File: config.mk
export PLATFORM = asap7
export DESIGN_NAME = mem_arbiter_flat
export DESIGN_NICKNAME = d
export VERILOG_FILES = /design/src/rtl/mem_arbiter_if.sv /design/src/rtl/mem_arbiter.sv /design/src/flat_wrapper.sv
export SDC_FILE = /design/constraint.sdc
export NUM_CORES = 1
export LEC_CHECK = 0
export ABC_AREA = 1
export BUFFER_PORTS_ARGS = -buffer_cell BUFx4_ASAP7_75t_R
export CORE_AREA = 1 1 30.6 30.8
export CORNER = TC
export DETAILED_ROUTE_END_ITERATION = 10
export DIE_AREA = 0 0 31.6 31.8
export SYNTH_ARGS = -nofsm -noshare
export SYNTH_HDL_FRONTEND = slang
export SYNTH_SLANG_ARGS = --single-unit
File: constraint.sdc
# times in ps, capacitances in fF
create_clock -name clk -period 730 [get_ports clk]
set_clock_uncertainty 15 [all_clocks]
set_input_delay 36.5 -clock clk [delete_from_list [all_inputs] [get_ports clk]]
set_output_delay 36.5 -clock clk [all_outputs]
set_load 10 [all_outputs]
File: src/rtl/mem_arbiter_if.sv
// ---------------------------------------------------------------------------
// mem_arbiter_if
//
// One memory-request channel: request/address handshake, write-beat
// handshake and the read-response path. The same bundle describes both a
// cache-facing port and the memory-facing port, because the signal set is
// identical on both sides of the arbiter.
//
// Modports
//   master : the requester (a cache, or the arbiter toward memory).
//            Drives req_val/req_rw/req_addr and the write-beat fields;
//            receives req_rdy, req_data_ready and the response.
//   slave  : the responder (the arbiter toward a cache, or memory).
//
// Signals
//   req_val / req_rdy            request handshake
//   req_rw                       1 = write, 0 = read
//   req_addr                     line/chunk address
//   req_data_valid / _ready      write-beat handshake
//   req_data_bits/_mask/_offset  write beat payload, byte mask, beat offset
//   resp_val                     read data beat valid
//   resp_nack                    request refused, must be re-issued
//   resp_data                    read data beat
// ---------------------------------------------------------------------------
interface mem_arbiter_if #(
    parameter int ADDR_BITS = 28,
    parameter int DATA_BITS = 128
);
    logic                   req_val;
    logic                   req_rdy;
    logic                   req_rw;
    logic [ADDR_BITS-1:0]   req_addr;
    logic                   req_data_valid;
    logic                   req_data_ready;
    logic [DATA_BITS-1:0]   req_data_bits;
    logic [DATA_BITS/8-1:0] req_data_mask;
    logic [1:0]             req_data_offset;
    logic                   resp_val;
    logic                   resp_nack;
    logic [DATA_BITS-1:0]   resp_data;

    modport master (
        output req_val, req_rw, req_addr,
        output req_data_valid, req_data_bits, req_data_mask, req_data_offset,
        input  req_rdy, req_data_ready,
        input  resp_val, resp_nack, resp_data
    );

    modport slave (
        input  req_val, req_rw, req_addr,
        input  req_data_valid, req_data_bits, req_data_mask, req_data_offset,
        output req_rdy, req_data_ready,
        output resp_val, resp_nack, resp_data
    );
endinterface

File: src/rtl/mem_arbiter.sv
// ---------------------------------------------------------------------------
// mem_arbiter
//
// Shares one memory channel between two caches (p0 = icache, p1 = dcache).
// A single transaction is in flight at a time:
//   IDLE       : combinational round-robin grant, granted port mirrored to
//                memory. A write whose first beat is handshaken together
//                with the request completes without leaving IDLE.
//   READ_WAIT  : response beats routed to the owner only; the last beat
//                (REFILL_BEATS-1) returns to IDLE. A nack goes to NACK_LOCK.
//   WRITE_DATA : owner's write beat forwarded until it is handshaken.
//   NACK_LOCK  : only the nacked owner may re-issue, so the refused request
//                is retried before anything from the other port.
//
// Ports
//   clk, reset          clock; synchronous active-high reset
//   p0, p1   (slave)    cache-side channels
//   mem      (master)   memory-side channel
//
// Parameters
//   ADDR_BITS      address width
//   DATA_BITS      beat width (mask is DATA_BITS/8 bits)
//   REFILL_BEATS   response beats per read
// ---------------------------------------------------------------------------
module mem_arbiter #(
    parameter int ADDR_BITS    = 28,
    parameter int DATA_BITS    = 128,
    parameter int REFILL_BEATS = 4
) (
    input  logic          clk,
    input  logic          reset,
    mem_arbiter_if.slave  p0,
    mem_arbiter_if.slave  p1,
    mem_arbiter_if.master mem
);

    localparam int MASK_BITS = DATA_BITS / 8;
    localparam int CNT_W     = (REFILL_BEATS > 1) ? $clog2(REFILL_BEATS) : 1;
    localparam logic [CNT_W-1:0] LAST_BEAT = CNT_W'(REFILL_BEATS - 1);

    localparam logic [1:0] IDLE       = 2'd0;
    localparam logic [1:0] READ_WAIT  = 2'd1;
    localparam logic [1:0] WRITE_DATA = 2'd2;
    localparam logic [1:0] NACK_LOCK  = 2'd3;

    logic [1:0]       state;
    logic             owner;
    logic             rr;
    logic [CNT_W-1:0] beat_cnt;

    // Both cache ports flattened into arrays so one select bit picks a port.
    logic [1:0]           port_val;
    logic [1:0]           port_rw;
    logic [1:0]           port_dvalid;
    logic [ADDR_BITS-1:0] port_addr [2];
    logic [DATA_BITS-1:0] port_bits [2];
    logic [MASK_BITS-1:0] port_mask [2];
    logic [1:0]           port_off  [2];

    assign port_val    = {p1.req_val,        p0.req_val};
    assign port_rw     = {p1.req_rw,         p0.req_rw};
    assign port_dvalid = {p1.req_data_valid, p0.req_data_valid};
    assign port_addr[0] = p0.req_addr;
    assign port_addr[1] = p1.req_addr;
    assign port_bits[0] = p0.req_data_bits;
    assign port_bits[1] = p1.req_data_bits;
    assign port_mask[0] = p0.req_data_mask;
    assign port_mask[1] = p1.req_data_mask;
    assign port_off[0]  = p0.req_data_offset;
    assign port_off[1]  = p1.req_data_offset;

    logic idle_grant;
    logic fwd_en;
    logic sel;
    logic req_accept;
    logic data_path;
    logic data_hs;
    logic in_read;

    // A lone requester wins outright; a tie goes to the port rr points at.
    always_comb begin
        case (port_val)
            2'b01:   idle_grant = 1'b0;
            2'b10:   idle_grant = 1'b1;
            default: idle_grant = rr;
        endcase
    end

    // Requests reach memory only in IDLE and NACK_LOCK. In NACK_LOCK and in
    // the transfer states the selected port is the owner, so rr is ignored.
    assign fwd_en = (state == IDLE) || (state == NACK_LOCK);
    assign sel    = (state == IDLE) ? idle_grant : owner;

    assign mem.req_val  = ~reset & fwd_en & port_val[sel];
    assign mem.req_rw   = port_rw[sel];
    assign mem.req_addr = port_addr[sel];

    assign req_accept = mem.req_val & mem.req_rdy;

    // The write-beat path is open in WRITE_DATA, and also alongside a write
    // request that is being accepted this very cycle. Qualifying the
    // early beat with mem.req_rdy keeps a beat from being consumed for a
    // request that memory has not taken.
    assign data_path = (state == WRITE_DATA) |
                       (fwd_en & port_val[sel] & port_rw[sel] & mem.req_rdy);

    assign mem.req_data_valid  = ~reset & data_path & port_dvalid[sel];
    assign mem.req_data_bits   = port_bits[sel];
    assign mem.req_data_mask   = port_mask[sel];
    assign mem.req_data_offset = port_off[sel];

    assign data_hs = mem.req_data_valid & mem.req_data_ready;

    assign p0.req_rdy = ~reset & fwd_en & ~sel & mem.req_rdy;
    assign p1.req_rdy = ~reset & fwd_en &  sel & mem.req_rdy;

    assign p0.req_data_ready = ~reset & data_path & ~sel & mem.req_data_ready;
    assign p1.req_data_ready = ~reset & data_path &  sel & mem.req_data_ready;

    // Responses are only meaningful while a read is outstanding; anything
    // memory presents in other states is dropped. A beat that arrives
    // together with a nack is taken as data.
    assign in_read = ~reset & (state == READ_WAIT);

    assign p0.resp_val  = in_read & ~owner & mem.resp_val;
    assign p1.resp_val  = in_read &  owner & mem.resp_val;
    assign p0.resp_nack = in_read & ~owner & mem.resp_nack & ~mem.resp_val;
    assign p1.resp_nack = in_read &  owner & mem.resp_nack & ~mem.resp_val;

    // Read data is broadcast; resp_val alone tells a cache the beat is its.
    assign p0.resp_data = mem.resp_data;
    assign p1.resp_data = mem.resp_data;

    always_ff @(posedge clk) begin
        if (reset) begin
            state    <= IDLE;
            owner    <= 1'b0;
            rr       <= 1'b0;
            beat_cnt <= '0;
        end else begin
            case (state)
                IDLE, NACK_LOCK: begin
                    if (req_accept) begin
                        owner    <= sel;
                        rr       <= ~sel;
                        beat_cnt <= '0;
                        if (!port_rw[sel]) begin
                            state <= READ_WAIT;
                        end else if (data_hs) begin
                            state <= IDLE;
                        end else begin
                            state <= WRITE_DATA;
                        end
                    end
                end
                READ_WAIT: begin
                    if (mem.resp_val) begin
                        if (beat_cnt == LAST_BEAT) begin
                            state    <= IDLE;
                            beat_cnt <= '0;
                        end else begin
                            beat_cnt <= beat_cnt + 1'b1;
                        end
                    end else if (mem.resp_nack) begin
                        state    <= NACK_LOCK;
                        beat_cnt <= '0;
                    end
                end
                WRITE_DATA: begin
                    if (data_hs) begin
                        state <= IDLE;
                    end
                end
                default: begin
                    state <= IDLE;
                end
            endcase
        end
    end

endmodule

File: src/flat_wrapper.sv
// flat-port wrapper written by rule: the top's interface ports become plain ports
module mem_arbiter_flat 
#(
    parameter int ADDR_BITS    = 28,
    parameter int DATA_BITS    = 128,
    parameter int REFILL_BEATS = 4
)
  (clk, reset, p0_req_val, p0_req_rw, p0_req_addr, p0_req_data_valid, p0_req_data_bits, p0_req_data_mask, p0_req_data_offset, p0_req_rdy, p0_req_data_ready, p0_resp_val, p0_resp_nack, p0_resp_data, p1_req_val, p1_req_rw, p1_req_addr, p1_req_data_valid, p1_req_data_bits, p1_req_data_mask, p1_req_data_offset, p1_req_rdy, p1_req_data_ready, p1_resp_val, p1_resp_nack, p1_resp_data, mem_req_val, mem_req_rw, mem_req_addr, mem_req_data_valid, mem_req_data_bits, mem_req_data_mask, mem_req_data_offset, mem_req_rdy, mem_req_data_ready, mem_resp_val, mem_resp_nack, mem_resp_data);
  mem_arbiter_if #(.ADDR_BITS(ADDR_BITS), .DATA_BITS(DATA_BITS)) p0_i ();
  mem_arbiter_if #(.ADDR_BITS(ADDR_BITS), .DATA_BITS(DATA_BITS)) p1_i ();
  mem_arbiter_if #(.ADDR_BITS(ADDR_BITS), .DATA_BITS(DATA_BITS)) mem_i ();
  input  logic clk;
  input  logic reset;
  input wire logic [$bits(p0_i.req_val)-1:0] p0_req_val;
  input wire logic [$bits(p0_i.req_rw)-1:0] p0_req_rw;
  input wire logic [$bits(p0_i.req_addr)-1:0] p0_req_addr;
  input wire logic [$bits(p0_i.req_data_valid)-1:0] p0_req_data_valid;
  input wire logic [$bits(p0_i.req_data_bits)-1:0] p0_req_data_bits;
  input wire logic [$bits(p0_i.req_data_mask)-1:0] p0_req_data_mask;
  input wire logic [$bits(p0_i.req_data_offset)-1:0] p0_req_data_offset;
  output wire logic [$bits(p0_i.req_rdy)-1:0] p0_req_rdy;
  output wire logic [$bits(p0_i.req_data_ready)-1:0] p0_req_data_ready;
  output wire logic [$bits(p0_i.resp_val)-1:0] p0_resp_val;
  output wire logic [$bits(p0_i.resp_nack)-1:0] p0_resp_nack;
  output wire logic [$bits(p0_i.resp_data)-1:0] p0_resp_data;
  input wire logic [$bits(p1_i.req_val)-1:0] p1_req_val;
  input wire logic [$bits(p1_i.req_rw)-1:0] p1_req_rw;
  input wire logic [$bits(p1_i.req_addr)-1:0] p1_req_addr;
  input wire logic [$bits(p1_i.req_data_valid)-1:0] p1_req_data_valid;
  input wire logic [$bits(p1_i.req_data_bits)-1:0] p1_req_data_bits;
  input wire logic [$bits(p1_i.req_data_mask)-1:0] p1_req_data_mask;
  input wire logic [$bits(p1_i.req_data_offset)-1:0] p1_req_data_offset;
  output wire logic [$bits(p1_i.req_rdy)-1:0] p1_req_rdy;
  output wire logic [$bits(p1_i.req_data_ready)-1:0] p1_req_data_ready;
  output wire logic [$bits(p1_i.resp_val)-1:0] p1_resp_val;
  output wire logic [$bits(p1_i.resp_nack)-1:0] p1_resp_nack;
  output wire logic [$bits(p1_i.resp_data)-1:0] p1_resp_data;
  output wire logic [$bits(mem_i.req_val)-1:0] mem_req_val;
  output wire logic [$bits(mem_i.req_rw)-1:0] mem_req_rw;
  output wire logic [$bits(mem_i.req_addr)-1:0] mem_req_addr;
  output wire logic [$bits(mem_i.req_data_valid)-1:0] mem_req_data_valid;
  output wire logic [$bits(mem_i.req_data_bits)-1:0] mem_req_data_bits;
  output wire logic [$bits(mem_i.req_data_mask)-1:0] mem_req_data_mask;
  output wire logic [$bits(mem_i.req_data_offset)-1:0] mem_req_data_offset;
  input wire logic [$bits(mem_i.req_rdy)-1:0] mem_req_rdy;
  input wire logic [$bits(mem_i.req_data_ready)-1:0] mem_req_data_ready;
  input wire logic [$bits(mem_i.resp_val)-1:0] mem_resp_val;
  input wire logic [$bits(mem_i.resp_nack)-1:0] mem_resp_nack;
  input wire logic [$bits(mem_i.resp_data)-1:0] mem_resp_data;
  assign p0_i.req_val = p0_req_val;
  assign p0_i.req_rw = p0_req_rw;
  assign p0_i.req_addr = p0_req_addr;
  assign p0_i.req_data_valid = p0_req_data_valid;
  assign p0_i.req_data_bits = p0_req_data_bits;
  assign p0_i.req_data_mask = p0_req_data_mask;
  assign p0_i.req_data_offset = p0_req_data_offset;
  assign p0_req_rdy = p0_i.req_rdy;
  assign p0_req_data_ready = p0_i.req_data_ready;
  assign p0_resp_val = p0_i.resp_val;
  assign p0_resp_nack = p0_i.resp_nack;
  assign p0_resp_data = p0_i.resp_data;
  assign p1_i.req_val = p1_req_val;
  assign p1_i.req_rw = p1_req_rw;
  assign p1_i.req_addr = p1_req_addr;
  assign p1_i.req_data_valid = p1_req_data_valid;
  assign p1_i.req_data_bits = p1_req_data_bits;
  assign p1_i.req_data_mask = p1_req_data_mask;
  assign p1_i.req_data_offset = p1_req_data_offset;
  assign p1_req_rdy = p1_i.req_rdy;
  assign p1_req_data_ready = p1_i.req_data_ready;
  assign p1_resp_val = p1_i.resp_val;
  assign p1_resp_nack = p1_i.resp_nack;
  assign p1_resp_data = p1_i.resp_data;
  assign mem_req_val = mem_i.req_val;
  assign mem_req_rw = mem_i.req_rw;
  assign mem_req_addr = mem_i.req_addr;
  assign mem_req_data_valid = mem_i.req_data_valid;
  assign mem_req_data_bits = mem_i.req_data_bits;
  assign mem_req_data_mask = mem_i.req_data_mask;
  assign mem_req_data_offset = mem_i.req_data_offset;
  assign mem_i.req_rdy = mem_req_rdy;
  assign mem_i.req_data_ready = mem_req_data_ready;
  assign mem_i.resp_val = mem_resp_val;
  assign mem_i.resp_nack = mem_resp_nack;
  assign mem_i.resp_data = mem_resp_data;
  mem_arbiter #(.ADDR_BITS(ADDR_BITS), .DATA_BITS(DATA_BITS), .REFILL_BEATS(REFILL_BEATS)) u_core (.clk(clk), .reset(reset), .p0(p0_i), .p1(p1_i), .mem(mem_i));
endmodule
==> results of run 1 <==
-- registers in the layout, summed over array words and instances, names as in the netlist --
signal / flops
u_core.state: 2
u_core.rr: 1
u_core.owner: 1
u_core.beat_cnt: 2
-- critical path: stages, from the launching register on --
cell and delay, ps:
DFFHQNx1_ASAP7_75t_R 74, NAND2x1_ASAP7_75t_R 28, NAND2x2_ASAP7_75t_R 23, OAI21x1_ASAP7_75t_R 26, BUFx10_ASAP7_75t_R 42, AND2x2_ASAP7_75t_R 62
AO21x1_ASAP7_75t_R 27, BUFx4_ASAP7_75t_R 38
-- kinds of logic after synthesis --
family / share of synthesized area (%)
AOI/OAI and AO/OA: 28.9
xor gates and xnor gates: 0.261
buffers and inverters: 36.8
DFF: 2.85
and+or+nand+nor: 31.2
-- metal layers --
| layer | up-vias | track usage (%) | wire [microns] |
|---|---|---|---|
| M1 | 2620 | - | - |
| M2 | 3225 | 8.20 | 1250 |
| M3 | 817 | 9.23 | 1830 |
| M4 | 710 | 10.4 | 1750 |
| M5 | 68 | 8.06 | 1270 |
| M6 | 8 | 0.910 | 86 |
| M7 | - | 0.189 | 23 |
-- how the worst min path moves through the flow --
stage	startpoint	end	slack, ps	cells after the start
2_1_floorplan	reset	u_core.owner	16	1
3_3_place_gp	reset	u_core.owner	43	2
3_5_place_dp	reset	u_core.owner	44	2
4_1_cts	reset	u_core.owner	15	3
5_1_grt	reset	u_core.owner	15	3
6_report	reset	u_core.owner	15	3
-- synth_stat cells (all sizes together) --
cell,n
OA21,4
AND3,7
AO21,179
AND2,178
AND4,2
BUF,296
NAND3,2
INV,22
XOR2,1
NOR2,13
NAND2,10
AOI21,7
AND5,2
DFFHQN,6
OAI21,7
-- stage by stage --
step / area [sq um] / utilization (%) / hold slack (ps)
floorplan: 61.4 / - / 16.2
global placement: 104 / 11.9 / 43.3
detailed placement: 104 / 11.9 / 43.5
CTS: 105 / 11.9 / 14.6
global route: 105 / 11.9 / 15.1
finish: 105 / 11.9 / 14.6
-- final cells by class --
class,count,share of cell area [%]
Inverter,22,0.975
Sequential cell,6,1.67
Tap cell,276,7.69
Multi-Input combinational cell,412,35.4
Clock buffer,3,0.502
Timing Repair Buffer,550,53.8
==> reports/summary.md, run 1 <==
Final setup slack of the worst path: 232 ps. For this run, the detailed router's first-pass iteration total came to 4. The count of fill cells added during filler insertion came out at 3481. The run gives 679 ps as the data required time at the worst endpoint. The launch point of the worst reg-to-reg path was u_core.state[1].

The count of nets left with antenna violations once routing finished came out at 0. The routed layout has 7448 vias. The count of cells in the finished layout, fillers not included, comes to 1269.

For the pin with the worst max-slew slack, the measured transition is 272 ps. The number of buffers between clock root and the deepest sink was 2; the synthesis warning total was 1. 0 antenna diodes ended up in the layout. The die is 31.8 microns tall. Leaving out fill and tap cells, the most frequent cells in the layout are BUFx4_ASAP7_75t_R, AND2x2_ASAP7_75t_R, AO21x1_ASAP7_75t_R. Data arrives at the worst endpoint at 446 ps.

The worst slew margin relative to its limit was 14.9%; the overflow left after global routing was 0. The run gives 0 as the hold violation count in the final report. The final sum of negative setup slack was 0 ps; the count of unresolved DRC violations after routing was 0. After clock tree synthesis, the clock-pin slew on the worst setup and hold paths is 9 ps.

In the finished design, the share of the clock period the worst path needs comes to 68.2%. Synthesis produced a netlist whose cell count is 736. The largest driver fanout on the critical path is 103. The start point of the critical path is u_core.state[1]. Summed over all instances, the cell type with the most area after synthesis is BUFx2_ASAP7_75t_R. The top cell type by area accounts for 35.0% of the synthesized area. The worst setup path is captured at a primary output. The HPWL after detailed placement came out at 5.85 mm. Setup violations remaining at the end of the flow were counted as 0. The congestion estimate from routability-driven global placement came to 0.626. The worst setup path is launched from a flip-flop. The cell total after placement is 1265, and the per-instance average area after synthesis is 0.0834 sq um.

Clock tree synthesis inserted a total of 3 buffers. The average detailed-routed wire length per instance came out at 4.89 microns. The run finished with clean final reports. For flop-to-flop paths, the worst setup slack is 351 ps. The count of buffers added on input and output ports is 544. The number of cells upsized or downsized after cts was 0; the final-stage net count was 1483.

TritonCTS built the clock tree. The full die area is 0.00100 sq mm, and the horizontal extent of the die is 31.6 microns. The initial utilization of the core area, before any placement, comes to 7.00%. The fmax came out at 2.01 GHz.

The first global-routing pass estimated 7.49 mm of wire. The layout-stage area growth over the synthesis result is 70.5%, and the number of hold-repair buffers added at the cts stage is 1. The worst setup path is of the reg -> out kind. The number of clock sinks is 6, and the count of standard-cell rows is 110. Post-CTS timing repair inserted 0 buffers for setup. The multi-input combinational cells in the finished layout cover a total of 37.0 sq um. The tool flagged a number of max-cap violations equal to 0.

The number of H-tree levels is 1. Entering global routing, the biggest net connects 104 pins. In the global route stage, overall resource usage came out at 7.03%. Cells with a size suffix above 1 make up 74.7% of the layout. Leaving out fill and tap cells, the most frequent cell in the layout is BUFx4_ASAP7_75t_R. The logs give 119 for the iteration-0 DRC count of the detailed router and 0 for the count of final max-slew check failures. The worst hold path belongs to the class in -> reg.

Prior to clock tree synthesis, the placed netlist has a worst setup slack of 302 ps. In this run the critical register-to-register path is captured at u_core.state[1]. The post-synth net total was 1224.

Summed over all layers, the routed wires come to 6.21 mm. The time the final worst path needs with I/O delays and setup came out at 498 ps. Setup repair after global routing left no endpoint under its margin. The storage element area is 1.75 sq um. Counting distinct cell types in the post-synthesis netlist gives 20. The number of storage elements in the synthesis netlist was 6; the insertion delay of the later-clocked pin in the worst-skew pair was 41 ps. After synthesis the cells add up to 61.4 sq um. For this design the top-level I/O count stands at 929. After floorplanning, the core was sized to cover 877 sq um.

By area the synthesized netlist is led by BUFx2_ASAP7_75t_R, AND2x2_ASAP7_75t_R, AO21x1_ASAP7_75t_R, DFFHQNx1_ASAP7_75t_R, NOR2x1_ASAP7_75t_R. Of the synthesized area, sequential elements account for 2.85%. The run gives 7184 as the number of global-route vias before repair. The tools report the buffer cell driving the clock tree root as BUFx8_ASAP7_75t_R. For the worst flop-to-flop path, the logic depth is 11. The most critical setup path has its endpoint at mem_req_data_bits[39]. Using the TritonRoute via totals, the vias-per-cell ratio works out to 5.87.
Power of run 1 is not shown: default switching activity piles up to over one toggle a cycle in this logic, so the estimate is an artifact.
==> run 2: changes to the inputs <==
- clock period: 730 -> 410 ps (I/O delays scaled with it)
==> run 2 against run 1 <==
  * Wire length is 1.4% higher
  * Sequential share of layout area about the same
  * Via count grew 2.7%
  * Utilization grew 0.18 points
  * Die area unchanged
  * Non-clock buffer count rose by 16
  * First-iteration DRC count is 0.84% lower
  * Cell count grew 1.3%
  * Sequential cell count did not move
  * Worst setup slack worse by 230 ps
  * Register-to-register slack worse by 270 ps
  * Highest routed layer unchanged
==> reports/summary.md, run 2 (synthesis gave the netlist of run 1 again) <==
The flow ran to the end, and the final reports show no timing, DRC or antenna violations. The run gives 877 sq um as the core box area. The initialized floorplan defines 110 standard-cell rows. The largest single stage delay on the critical path is 62 ps. The number of buffers and inverters on the critical path is 3. The kind of capture point of the worst setup path was a primary output. Mean number of vias per cell: 5.95.

The end of the worst register-to-register path was u_core.state[1]. The buffer cell driving the clock tree root is BUFx8_ASAP7_75t_R. The worst hold path belongs to the class in -> reg. After detailed routing, the average wire length per cell comes to 4.90 microns. The critical path is of the reg -> out type. The library cells used most frequently in the layout, excluding fill and tap cells, are BUFx4_ASAP7_75t_R, AND2x2_ASAP7_75t_R, AO21x1_ASAP7_75t_R. The critical path goes through NAND2x1, NAND2x2, OAI21x1, BUFx6f, BUFx6f, AND2x2, AO21x1, BUFx4.

No sink is reached through more buffers than the 2 on the longest clock path. The standard cell with the maximum stage delay on the critical path was DFFHQNx1_ASAP7_75t_R. The largest registers in the layout are u_core.beat_cnt x2, u_core.state x2.

Summed over all layers, the global routing overflow is 0. The net count of the finished layout is 1499. The I/O pin total is 929, and the routability congestion estimate is 0.596.

The repair_antennas step left the layout with diodes totalling 0. Sort of element at the start of the critical path: a flip-flop. Final count of negative-setup-slack endpoints: 0. The number of iterations in the first detailed-routing pass was 4.

Kind of cell adding the most delay to the critical path: buffers and inverters. The full die area was 0.00100 sq mm. The worst hold endpoint was u_core.beat_cnt[0].

Headroom to the max-slew limit came out at 71.2%. The vertical die dimension works out to 31.8 microns. The detailed router put a total of 1.42 mm of wire on M2. The die is 31.6 microns wide. The data arrival time at the worst-slack endpoint is 368 ps. The run gives 1 as the number of H-tree levels. The count of vias placed by the detailed router is 7652, and the clock edge transition at the registers on the reported setup and hold paths is 10 ps. The clock reaches the later pin of the worst-skew pair after 42 ps. The logs give 5.94 mm for the HPWL after detailed placement and 48 for the largest net degree at the start of global routing. Time the final worst path needs with I/O delays and setup: 404 ps. Transition time at the pin with the least slew margin: 92.0 ps.

The startpoint identified for the worst register-to-register timing path is u_core.state[1]. The logic depth of the worst register-to-register path is 11, and the fmax is 2.48 GHz. Count of final max-slew check failures: 0.

The final sum of negative setup slack is 0 ps, and the combined global-route utilization of all metal layers is 7.15%. The top metal layer carrying routed signals is M7. Most common cell after layout, fill and taps aside: BUFx4_ASAP7_75t_R. The share of final-layout standard cells stronger than drive strength 1 came out at 75.1%. Of the available clock period, the critical path in the final layout requires 98.4%. The storage element area was 1.75 sq um; the number of I/O port buffers was 544.

TritonCTS built the clock tree. The logs give 7314 for the number of global-route vias before repair and 0 for the number of max-capacitance violations reported. Buffers inserted during clock tree synthesis total 3. Relative to the synthesized area, the layout overhead comes to 73.1%. The count of fill cells added during filler insertion was 3512. The detailed router finished its first iteration with 118 violations. The startpoint identified for the worst hold timing path is reset.

The run gives 37.0 sq um as the area used by multi-input combinational logic. Post-detailed-routing wire length: 6.30 mm. Once the floorplan was initialized, standard cells occupied 7.00% of the core. In the detailed route, the total length drawn on M3 is 1.77 mm.

Largest driver fanout on the critical path: 47. The tools report the count of nets left with antenna violations after detail routing as 0. The hold violation count in the final report is 0.

The tools report the length of routed M4 wiring as 1.68 mm. For the data required time at the worst endpoint, the log shows 375 ps. CTS saw 6 sinks. For flop-to-flop paths, the worst setup slack is 77 ps. The first global-routing pass estimated 7.60 mm of wire. Among the stages of the critical path, the cell type that occurs most often is BUFx6f_ASAP7_75t_R.

The cell count of the worst hold path came out at 4. In the routed design, unresolved DRC markers number 0.
==> run 2: cell count changes in the layout (fill, tap and decap cells not counted), sizes merged <==
cell  change
BUF      +16
==> run 2: metal layers <==
layer	track usage, %	up-vias
M1	-	2652
M2	9.48	3348
M3	8.85	830
M4	9.79	717
M5	7.88	86
M6	1.48	19
M7	0.445	-
==> run 2: final cells by class <==
type	instances	area share (%)
Tap cell	276	7.58
Timing Repair Buffer	566	54.5
Inverter	22	0.961
Multi-Input combinational cell	412	34.8
Sequential cell	6	1.65
Clock buffer	3	0.494
==> run 2: what timing repair did <==
| item | CTS | global route |
|---|---|---|
| hold buffers | 2 | 0 |
| pin swaps | 0 | 1 |
| endpoints found under the hold margin | 3 | 0 |
| setup buffers | 0 | 3 |
| gates resized for setup | 7 | 3 |
| endpoints found under the setup margin | 49 | 94 |
==> run 2: worst max path at each step <==
stage | from | to | slack [ps] | cells past startpoint
2_1_floorplan | u_core.state[1] | mem_req_data_bits[100] | 81 | 8
3_3_place_gp | u_core.state[0] | mem_req_data_bits[46] | 29 | 8
3_5_place_dp | u_core.state[0] | mem_req_data_bits[46] | 29 | 8
4_1_cts | u_core.state[0] | p0_req_data_ready | 2 | 10
5_1_grt | u_core.state[0] | mem_req_data_valid | -0.4 | 9
6_report | u_core.state[0] | mem_req_data_mask[4] | 6 | 8
==> run 2: worst register-to-register path: stages, from the launching register on <==
cell and delay, ps:
DFFHQNx1_ASAP7_75t_R 59, NAND2x1_ASAP7_75t_R 31, NAND2x2_ASAP7_75t_R 19, OAI21x1_ASAP7_75t_R 22, BUFx6f_ASAP7_75t_R 32, NOR2x1_ASAP7_75t_R 19, OAI21x1_ASAP7_75t_R 19, OAI21x1_ASAP7_75t_R 16
NAND3x1_ASAP7_75t_R 30, OAI21x1_ASAP7_75t_R 22, AND2x2_ASAP7_75t_R 26, AOI21x1_ASAP7_75t_R 11
==> run 2: metrics by stage <==
step / utilization (%) / setup slack [ps] / cells / instance area, sq um / hold WS (ps)
final: 12.1 / 6.48 / 1285 / 106 / 12.2
after global placement: 12.0 / 29.3 / 1277 / 105 / 26.3
after global routing: 12.1 / -0.352 / 1285 / 106 / 14.0
after CTS: 12.1 / 1.75 / 1282 / 106 / 11.5
after floorplan: - / 80.5 / 736 / 61.4 / 0.209
after detailed placement: 12.0 / 29.1 / 1277 / 105 / 26.3
Power of run 2 is left out for the same reason.
